[src/rtl/instr_fetch_seq_if.sv]
// Fetch-unit bus: run control, combinational ROM port, jump-target LUT write
// port and the registered instruction stream handed to the decoder.
interface instr_fetch_seq_if #(
  parameter int PC_W   = 10,
  parameter int IW     = 9,
  parameter int LUT_AW = 4
);
  logic              Start;
  logic              Stall;
  logic              jump_en;
  logic              branch_take;
  logic              lut_we;
  logic [LUT_AW-1:0] lut_waddr;
  logic [PC_W-1:0]   lut_wdata;
  logic [PC_W-1:0]   rom_addr;
  logic [IW-1:0]     rom_data;
  logic [IW-1:0]     instr_out;
  logic              instr_valid;
  logic [PC_W-1:0]   pc_out;
  logic              Done;
  logic              pc_wrap_err;

  modport master (
    input  Start, Stall, jump_en, branch_take, lut_we, lut_waddr, lut_wdata, rom_data,
    output rom_addr, instr_out, instr_valid, pc_out, Done, pc_wrap_err
  );

  modport slave (
    output Start, Stall, jump_en, branch_take, lut_we, lut_waddr, lut_wdata, rom_data,
    input  rom_addr, instr_out, instr_valid, pc_out, Done, pc_wrap_err
  );
endinterface

[src/rtl/instr_fetch_seq.sv]
// Fetch/sequencer for the 9-bit accumulator ISA: PC, registered instruction,
// jump-target LUT redirects, HALT detection and restart on Start.
module instr_fetch_seq #(
  parameter int         PC_W     = 10,
  parameter int         IW       = 9,
  parameter int         LUT_AW   = 4,
  parameter logic [3:0] HALT_OPC = 4'b1111
) (
  input  logic              Clk,
  input  logic              Reset,
  instr_fetch_seq_if.master bus
);
  typedef enum logic [1:0] {
    S_IDLE = 2'd0,
    S_RUN  = 2'd1,
    S_DONE = 2'd2
  } state_t;

  localparam int              LUT_N  = 1 << LUT_AW;
  localparam logic [PC_W-1:0] PC_ONE = {{(PC_W-1){1'b0}}, 1'b1};
  localparam logic [PC_W-1:0] PC_MAX = {PC_W{1'b1}};

  state_t          r_state, w_state_nxt;
  logic [PC_W-1:0] r_pc, w_pc_nxt;
  logic [IW-1:0]   r_instr, w_instr_nxt;
  logic            r_valid, w_valid_nxt;
  logic            r_done, w_done_nxt;
  logic            r_wrap, w_wrap_nxt;
  logic [PC_W-1:0] r_lut [LUT_N];

  logic [3:0]      w_opcode;
  logic            w_is_halt;
  logic            w_redirect;
  logic [PC_W-1:0] w_target;

  assign w_opcode   = r_instr[IW-1 -: 4];
  assign w_is_halt  = r_valid && (w_opcode == HALT_OPC);
  assign w_redirect = r_valid && (bus.jump_en || bus.branch_take);
  // Read before the same-cycle write lands, so a colliding redirect sees the old entry.
  assign w_target   = r_lut[r_instr[LUT_AW-1:0]];

  always_comb begin
    w_state_nxt = r_state;
    w_pc_nxt    = r_pc;
    w_instr_nxt = r_instr;
    w_valid_nxt = r_valid;
    w_done_nxt  = r_done;
    w_wrap_nxt  = r_wrap;
    case (r_state)
      S_IDLE, S_DONE: begin
        w_valid_nxt = 1'b0;
        if (bus.Start) begin
          w_state_nxt = S_RUN;
          w_pc_nxt    = '0;
          w_done_nxt  = 1'b0;
          w_wrap_nxt  = 1'b0;
        end else begin
          w_state_nxt = r_state;
        end
      end
      S_RUN: begin
        if (bus.Stall) begin
          w_state_nxt = S_RUN;
        end else if (w_is_halt) begin
          w_state_nxt = S_DONE;
          w_done_nxt  = 1'b1;
          w_valid_nxt = 1'b0;
        end else if (w_redirect) begin
          w_pc_nxt    = w_target;
          w_valid_nxt = 1'b0;
        end else begin
          w_instr_nxt = bus.rom_data;
          w_valid_nxt = 1'b1;
          w_pc_nxt    = r_pc + PC_ONE;
          w_wrap_nxt  = r_wrap | (r_pc == PC_MAX);
        end
      end
      default: begin
        w_state_nxt = S_IDLE;
        w_valid_nxt = 1'b0;
      end
    endcase
  end

  always_ff @(posedge Clk) begin
    if (Reset) begin
      r_state <= S_IDLE;
      r_pc    <= '0;
      r_instr <= '0;
      r_valid <= 1'b0;
      r_done  <= 1'b0;
      r_wrap  <= 1'b0;
    end else begin
      r_state <= w_state_nxt;
      r_pc    <= w_pc_nxt;
      r_instr <= w_instr_nxt;
      r_valid <= w_valid_nxt;
      r_done  <= w_done_nxt;
      r_wrap  <= w_wrap_nxt;
    end
  end

  always_ff @(posedge Clk) begin
    if (Reset) begin
      for (int i = 0; i < LUT_N; i++) begin
        r_lut[i] <= '0;
      end
    end else if (bus.lut_we) begin
      r_lut[bus.lut_waddr] <= bus.lut_wdata;
    end
  end

  assign bus.rom_addr    = r_pc;
  assign bus.pc_out      = r_pc;
  assign bus.instr_out   = r_instr;
  assign bus.instr_valid = r_valid;
  assign bus.Done        = r_done;
  assign bus.pc_wrap_err = r_wrap;
endmodule

[src/flat_wrapper.sv]
// flat-port wrapper written by rule: the top's interface ports become plain ports
module instr_fetch_seq_flat 
#(
  parameter int         PC_W     = 10,
  parameter int         IW       = 9,
  parameter int         LUT_AW   = 4,
  parameter logic [3:0] HALT_OPC = 4'b1111
)
  (Clk, Reset, bus_Start, bus_Stall, bus_jump_en, bus_branch_take, bus_lut_we, bus_lut_waddr, bus_lut_wdata, bus_rom_data, bus_rom_addr, bus_instr_out, bus_instr_valid, bus_pc_out, bus_Done, bus_pc_wrap_err);
  instr_fetch_seq_if #(.PC_W(PC_W), .IW(IW), .LUT_AW(LUT_AW)) bus_i ();
  input  logic Clk;
  input  logic Reset;
  input wire logic [$bits(bus_i.Start)-1:0] bus_Start;
  input wire logic [$bits(bus_i.Stall)-1:0] bus_Stall;
  input wire logic [$bits(bus_i.jump_en)-1:0] bus_jump_en;
  input wire logic [$bits(bus_i.branch_take)-1:0] bus_branch_take;
  input wire logic [$bits(bus_i.lut_we)-1:0] bus_lut_we;
  input wire logic [$bits(bus_i.lut_waddr)-1:0] bus_lut_waddr;
  input wire logic [$bits(bus_i.lut_wdata)-1:0] bus_lut_wdata;
  input wire logic [$bits(bus_i.rom_data)-1:0] bus_rom_data;
  output wire logic [$bits(bus_i.rom_addr)-1:0] bus_rom_addr;
  output wire logic [$bits(bus_i.instr_out)-1:0] bus_instr_out;
  output wire logic [$bits(bus_i.instr_valid)-1:0] bus_instr_valid;
  output wire logic [$bits(bus_i.pc_out)-1:0] bus_pc_out;
  output wire logic [$bits(bus_i.Done)-1:0] bus_Done;
  output wire logic [$bits(bus_i.pc_wrap_err)-1:0] bus_pc_wrap_err;
  assign bus_i.Start = bus_Start;
  assign bus_i.Stall = bus_Stall;
  assign bus_i.jump_en = bus_jump_en;
  assign bus_i.branch_take = bus_branch_take;
  assign bus_i.lut_we = bus_lut_we;
  assign bus_i.lut_waddr = bus_lut_waddr;
  assign bus_i.lut_wdata = bus_lut_wdata;
  assign bus_i.rom_data = bus_rom_data;
  assign bus_rom_addr = bus_i.rom_addr;
  assign bus_instr_out = bus_i.instr_out;
  assign bus_instr_valid = bus_i.instr_valid;
  assign bus_pc_out = bus_i.pc_out;
  assign bus_Done = bus_i.Done;
  assign bus_pc_wrap_err = bus_i.pc_wrap_err;
  instr_fetch_seq #(.PC_W(PC_W), .IW(IW), .LUT_AW(LUT_AW), .HALT_OPC(HALT_OPC)) u_core (.Clk(Clk), .Reset(Reset), .bus(bus_i));
endmodule
[config.mk]
export PLATFORM = asap7
export DESIGN_NAME = instr_fetch_seq_flat
export DESIGN_NICKNAME = d
export VERILOG_FILES = /design/src/rtl/instr_fetch_seq_if.sv /design/src/rtl/instr_fetch_seq.sv /design/src/flat_wrapper.sv
export SDC_FILE = /design/constraint.sdc
export NUM_CORES = 1
export LEC_CHECK = 0
export BUFFER_PORTS_ARGS = -buffer_cell BUFx2_ASAP7_75t_R
export CAP_MARGIN = 20
export CELL_PAD_IN_SITES_DETAIL_PLACEMENT = 1
export CELL_PAD_IN_SITES_GLOBAL_PLACEMENT = 1
export CORE_MARGIN = 1
export CORE_UTILIZATION = 40
export CORNER = BC
export CTS_CLUSTER_DIAMETER = 40
export CTS_CLUSTER_SIZE = 8
export DETAILED_ROUTE_END_ITERATION = 8
export PLACE_DENSITY = 0.67
export SLEW_MARGIN = 20
export SYNTH_ARGS = -nofsm -noshare
export SYNTH_HDL_FRONTEND = slang
export SYNTH_SLANG_ARGS = --single-unit
[constraint.sdc]
# times in ps, capacitances in fF
create_clock -name Clk -period 505 [get_ports Clk]
set_input_delay 0 -clock Clk [delete_from_list [all_inputs] [get_ports Clk]]
set_output_delay 0 -clock Clk [all_outputs]
set_load 10 [all_outputs]
==> results of run 1 <==
-- report_power, final --
group / leakage [nW] / switching (mW) / internal (mW)
logic: 64.7 / 0.107 / 0.0876
clock network: 4.98 / 0.242 / 0.252
registers: 31.0 / 0.0197 / 0.583
total: 101 / 0.369 / 0.922
-- Yosys cell counts (6+ instances only) --
library cell,count
OAI21x1,96
OA211x2,88
BUFx3,7
DFFHQNx1,188
OA33x2,12
OA21x2,168
AND3x1,6
OR3x1,23
AND2x2,15
BUFx2,106
AO32x1,76
INVx1,109
NAND2x1,89
AO21x1,31
NOR2x1,6
-- through the flow --
step,hold WS [ps],std cells
floorplan,5.57,1070
global placement,22.5,1156
finish,3.84,1282
detailed placement,22.8,1156
CTS,0.472,1280
global route,1.75,1282
-- worst reg2reg max path, delay by kind of cell (launching register included) --
kind | cells | stage delay [ps]
compound gates | 4 | 136
buf+inv | 1 | 72
flops | 1 | 111
-- layout make-up --
type,instances,area (µm²)
Timing Repair Buffer,163,12.2
Inverter,111,4.90
Tap cell,136,3.97
Fill cell,2097,189
Multi-Input combinational cell,652,70.0
Sequential cell,188,54.9
Clock inverter,11,1.81
Clock buffer,21,4.23
-- layer usage --
layer,vias to the layer above,part of all wire,track usage
M7,-,0,0
M6,0,0,0
M5,0,0.012,0.0168
M4,39,0.069,0.0187
M3,480,0.50,0.205
M2,6074,0.42,0.243
M1,3949,-,-
-- flip-flops by register name, indices dropped and copies added, names as in the netlist, named ones only --
| signal | cells |
|---|---|
| u_core.r_lut | 160 |
| u_core.bus.pc_out | 10 |
| u_core.bus.instr_out | 9 |
| u_core.r_state | 2 |
| u_core.bus.Done | 1 |
| u_core.bus.instr_valid | 1 |
| u_core.bus.pc_wrap_err | 1 |
-- worst max-delay path by stage --
stage	from	endpoint	slack, ps	cells past startpoint
floorplan	u_core.bus.instr_valid$_SDFFE_PP0N_	u_core.bus.pc_out[0]$_SDFFE_PP0P_	301	7
global route	flop	u_core.bus.pc_out[7]$_SDFFE_PP0P_	170	5
global placement	flop	u_core.bus.pc_out[7]$_SDFFE_PP0P_	184	5
detailed placement	flop	u_core.bus.pc_out[7]$_SDFFE_PP0P_	182	5
finish	flop	u_core.bus.pc_out[7]$_SDFFE_PP0P_	182	5
CTS	flop	u_core.bus.pc_out[7]$_SDFFE_PP0P_	185	5
-- cells by family (layout without fill, tap and decap cells) --
| group | count (synthesis) | in the layout | share of synthesized area |
|---|---|---|---|
| AND/OR/NAND/NOR | 157 | 157 | 0.102 |
| AO/OA/AOI/OAI | 488 | 488 | 0.394 |
| flip-flops | 188 | 188 | 0.395 |
| buffers and inverters | 230 | 306 | 0.102 |
| XOR/XNOR | 7 | 7 | 0.00829 |
-- repair_timing --
action	CTS	global route
hold endpoints to repair	186	6
setup endpoints to repair	0	0
hold buffers	92	2
resized for setup	0	0
==> flow_metrics.env, run 1 <==
export IMPL_drt_total_wl_um=3570
export IMPL_wl_m3_um=1770
export IMPL_fmax_mhz=3100
export IMPL_portBuffers=61
export IMPL_leakage_nw=101
export IMPL_fin_area_um2=152
export IMPL_root_buffer="BUFx4"
export IMPL_status="complete, no violations"
export IMPL_reg2reg_slack_ps=182
export IMPL_cts_max_level=4
export IMPL_min_to="u_core.r_lut[7][0]$_SDFFCE_PN0P_"
export IMPL_r2r_cells=5
export IMPL_grtUsageTotal=0.100
export IMPL_avgSynthCellArea_um2=0.130
export IMPL_n_antenna_cell=0
export IMPL_ir_drop_mv=2.99
export IMPL_report_final_slew_viol_count=0
export IMPL_clkTransAtPathRegs_ps=18
export IMPL_num_vias=10500
export IMPL_first_global_vias=9483
export IMPL_worst_endpoint_arrival_ps=383
export IMPL_overflow=0
export IMPL_min_period_ps=323
export IMPL_wl_m4_um=246
export IMPL_ios=62
export IMPL_fin_crit_sh=0.640
export IMPL_cts_tree="built"
export IMPL_rsz0062_at_grt="no"
export IMPL_finalSetupViolCount=0
export IMPL_netlist_area_um2=139
export IMPL_relSlewSlack=0.274
export IMPL_synthArstFlopShare=0
export IMPL_coreArea_um2=341
export IMPL_viasPerCell=8.22
export IMPL_cp_max_fo=60
export IMPL_wl_per_cell_um=2.78
export IMPL_path_cells="INVx2 -> OA211x2 -> OA33x2 -> AO221x1 -> OA211x2"
export IMPL_syn2layout_area_growth_pct=9.33
export IMPL_synth_top_cell_area_share=0.395
export IMPL_start_util=0.407
export IMPL_synth_ff_type="DFFHQNx1"
export IMPL_hold_depth=5
export IMPL_yosysUniqueCellTypes=35
export IMPL_wl_m2_um=1510
export IMPL_dieArea_um2=426
export IMPL_critPathSlowestCell="DFFHQNx2"
export IMPL_r2r_end="u_core.bus.pc_out[7]$_SDFFE_PP0P_"
export IMPL_final_util=0.445
export IMPL_cp_slowest_stage_delay_ps=111
export IMPL_clk_path_buf_depth=2
export IMPL_drtIter0Drc=267
export IMPL_dp_hpwl_um=2140
export IMPL_rows=68
export IMPL_worst_path_buf_inv=1
export IMPL_ys_seq_area_frac=0.395
export IMPL_insertion_delay_ps=66
export IMPL_tightest_slew_ps=232
export IMPL_path_delay_family="compound AO/OA/AOI/OAI gates"
export IMPL_drcViolationCount=0
export IMPL_crit_path_end_kind="flop"
export IMPL_clock_skew_ps=5.60
export IMPL_ys_seq_elements=188
export IMPL_fin_nets=1163
export IMPL_gp_congestion=0.569
export IMPL_hp_start="bus_lut_wdata[0]"
export IMPL_die_w_um=20.6
export IMPL_finalHoldViolCount=0
export IMPL_postSynthCellCount=1070
export IMPL_grt_max_degree=96
export IMPL_grt_pass1_wl_um=5380
export IMPL_cts_made_buffers=17
export IMPL_die_h_um=20.6
export IMPL_drt_pass1_iter_count=4
export IMPL_yosys_top_cells_area="DFFHQNx1 39%, OA21x2 12%, OAI21x1 8.1%"
export IMPL_crit_required_ps=565
export IMPL_cp_start_kind="flop"
export IMPL_finalPower_mw=1.29
export IMPL_tns_ps=0
export IMPL_crit_type="flop to flop"
export IMPL_final_common_cell="DFFHQNx1"
export IMPL_postPlaceCellArea_um2=139
export IMPL_final_cell_mix="186 x DFFHQNx1, 168 x OA21x2, 155 x BUFx2"
export IMPL_min_path_type="primary input to flop"
export IMPL_syn_nets=1100
export IMPL_cpMostUsedCell="OA211x2"
export IMPL_final_setup_worst_slack_ps=182
export IMPL_antenna_left=0
export IMPL_dpl_worst_slack_ps=182
export IMPL_power_density_nw_per_um2=8500
export IMPL_drive_gt1_frac=0.436
export IMPL_clkSinkCount=188
export IMPL_post_cts_setup_buffers=0
export IMPL_cap_violations=0
export IMPL_yosysTopAreaCell="DFFHQNx1"
export IMPL_yosys_warnings=1
Note: power is estimated with default switching activity, not from simulation.
==> inputs of run 2 (changes only) <==
- ABC_AREA: unset -> 1
- PLACE_DENSITY: 0.67 -> 0.7
- clock period: 505 -> 285 ps (I/O delays scaled with it)
==> run 2 against run 1 <==
Compared with the run above:
- worst hold slack worse by 0.61 ps
- routed wire length down 5.9%
- fmax up 43%
- clock skew up 1.2 ps
- final area down 2.9%
- synthesized area down 5.7%
- synthesized cell count down 2.1%
- power up 71%
- utilization up 1.3 points
- sequential share of layout area up 1.1 points
- combinational power up 49%
- clock-buffer cell count up 1
- critical path type unchanged
==> flow_metrics.env, run 2 <==
export IMPL_power_density_nw_per_um2=14900
export IMPL_start_util=0.408
export IMPL_cap_violations=0
export IMPL_dieArea_um2=404
export IMPL_fin_area_um2=147
export IMPL_p_switching_mw=0.608
export IMPL_drcViolationCount=0
export IMPL_ys_seq_elements=188
export IMPL_min_period_ps=226
export IMPL_syn_nets=1077
export IMPL_postPlaceCellArea_um2=134
export IMPL_antenna_left=0
export IMPL_die_h_um=20.1
export IMPL_largest_register_ffs=160
export IMPL_die_w_um=20.1
export IMPL_switching_share=0.276
export IMPL_yosysTopAreaCell="DFFHQNx1"
export IMPL_grt_pass1_wl_um=5070
export IMPL_p_comb_frac=0.132
export IMPL_rsz0062_at_grt="no"
export IMPL_first_global_vias=9086
export IMPL_root_buffer="BUFx4"
export IMPL_drt_pass1_iter_count=4
export IMPL_rows=66
export IMPL_portBuffers=61
export IMPL_cp_slowest_stage_delay_ps=50
export IMPL_tightest_slew_ps=135
export IMPL_cp_max_fo=101
export IMPL_drtIter0Drc=239
export IMPL_drt_total_wl_um=3360
export IMPL_tns_ps=0
export IMPL_final_common_cell="INVx1"
export IMPL_drive_gt1_frac=0.284
export IMPL_clk_path_buf_depth=2
export IMPL_yosysMostFrequentCell="INVx1"
export IMPL_dpl_worst_slack_ps=79.4
export IMPL_clkTransAtPathRegs_ps=16
export IMPL_min_path_type="primary input to flop"
export IMPL_status="complete, no violations"
export IMPL_n_antenna_cell=0
export IMPL_yosysUniqueCellTypes=25
export IMPL_gp_congestion=0.554
export IMPL_path_cells="BUFx24 -> AO21x1 -> AOI21x1 -> AOI211x1 -> NOR2x1 -> OAI21x1 -> AOI21x1"
export IMPL_crit_required_ps=334
export IMPL_fin_crit_sh=0.793
export IMPL_report_final_slew_viol_count=0
export IMPL_grtUsageTotal=0.101
export IMPL_cpMostUsedCell="AOI21x1"
export IMPL_synth_top_cell_area_share=0.418
export IMPL_netlist_area_um2=131
export IMPL_avgSynthCellArea_um2=0.125
export IMPL_finalSetupViolCount=0
export IMPL_cp_start_kind="flop"
export IMPL_path_delay_family="compound AO/OA/AOI/OAI gates"
export IMPL_yosys_warnings=1
export IMPL_ir_drop_mv=5.07
export IMPL_synth_top_cells_by_count="189 x INVx1, 188 x DFFHQNx1, 161 x AO32x1"
export IMPL_relSlewSlack=0.577
export IMPL_synth_ff_type="DFFHQNx1"
export IMPL_final_setup_worst_slack_ps=59.1
export IMPL_clkPwrFrac=0.402
export IMPL_final_cell_mix="189 x INVx1, 187 x DFFHQNx1, 161 x AO32x1, 161 x BUFx2, 81 x OA21x2"
export IMPL_clock_skew_ps=6.83
export IMPL_critPathSlowestCell="DFFHQNx2"
export IMPL_regMostFlops="u_core.r_lut"
export IMPL_ios=62
export IMPL_crit_type="flop to flop"
export IMPL_fmax_mhz=4430
export IMPL_finalHoldViolCount=0
export IMPL_cts_tree="built"
export IMPL_yosys_top_cells_area="DFFHQNx1 42%, AO32x1 14%, AOI21x1 6.4%"
export IMPL_worst_endpoint_arrival_ps=275
export IMPL_grt_max_degree=102
export IMPL_cts_max_level=4
export IMPL_finalPower_mw=2.20
export IMPL_clkSinkCount=188
export IMPL_fin_nets=1179
export IMPL_wl_per_cell_um=2.59
export IMPL_viasPerCell=7.87
export IMPL_postSynthCellCount=1047
export IMPL_cts_made_buffers=17
export IMPL_worst_path_buf_inv=1
export IMPL_pwr_share_seq=0.466
export IMPL_overflow=0
export IMPL_insertion_delay_ps=67
export IMPL_internal_power_mw=1.59
export IMPL_syn2layout_area_growth_pct=12.5
export IMPL_synthArstFlopShare=0
export IMPL_coreArea_um2=321
export IMPL_ys_seq_area_frac=0.418
export IMPL_leakage_nw=94.4
export IMPL_dp_hpwl_um=2050
export IMPL_num_vias=10200
export IMPL_reg2reg_slack_ps=59
export IMPL_crit_path_end_kind="flop"
run 2: cell count changes after synthesis, sizes merged, moves of 47 or more:
cell | before | now
OA211 | 88 | 0
AO32 | 76 | 161
OAI21 | 96 | 49
OA21 | 168 | 81
AOI21 | 4 | 72
INV | 111 | 198
run 2: worst paths after layout:
kind / end / cells after the start / from
max: u_core.bus.pc_out[0]$_SDFFE_PP0P_ / 7 / flop
min: flop / 6 / bus_rom_data[0]
max reg2reg: u_core.bus.pc_out[0]$_SDFFE_PP0P_ / 7 / flop
min reg2reg: u_core.r_state[1]$_SDFFE_PP0P_ / 1 / u_core.r_state[1]$_SDFFE_PP0P_
run 2: layout make-up:
class	instances	area, µm²
Fill cell	2085	174
Multi-Input combinational cell	562	59.4
Sequential cell	188	54.8
Timing Repair Buffer	182	14.0
Inverter	198	8.82
Clock buffer	22	4.46
Tap cell	132	3.85
Clock inverter	10	2.07
run 2: logic make-up after synthesis:
kind of cell	share of synthesized area
AOI/OAI and AO/OA	0.353
xor gates and xnor gates	0.00612
buffers and inverters	0.129
DFF	0.418
and+or+nand+nor	0.0944
run 2: power by group through the flow:
stage	clock network (mW)	logic (mW)	registers [mW]
2_1_floorplan	0	0.221	1.06
3_3_place_gp	0	0.259	1.06
3_5_place_dp	0	0.260	1.06
4_1_cts	0.891	0.288	1.03
5_1_grt	0.918	0.302	1.03
6_report	0.886	0.290	1.03
run 2: timing repair:
item                      in CTS  in global routing
gates resized for setup        0                  0
hold buffers                  99                  0
hold endpoints to repair     188                  0
setup buffers                  0                  0
run 2: routing by layer:
| layer | GRT usage | vias to the layer above | routed length [µm] |
|---|---|---|---|
| M3 | 0.213 | 528 | 1700 |
| M7 | 0 | - | 0 |
| M6 | 0 | 0 | 0 |
| M2 | 0.240 | 5798 | 1350 |
| M4 | 0.0174 | 35 | 267 |
| M5 | 0.0160 | 0 | 38 |
| M1 | - | 3823 | - |
run 2: tightest hold or removal path, cell delays in order:
cell,delay [ps]
BUFx2,11
BUFx2,12
BUFx2,12
AND3x1,10
BUFx2,12
OA21x2,19
run 2: stage by stage:
step / utilization / std cells / hold WS, ps
4_1_cts: 0.459 / 1294 / 0.497
6_report: 0.459 / 1294 / 3.23
2_1_floorplan: - / 1047 / 5.20
5_1_grt: 0.459 / 1294 / 1.78
3_5_place_dp: 0.416 / 1163 / 27.7
3_3_place_gp: 0.416 / 1163 / 27.5
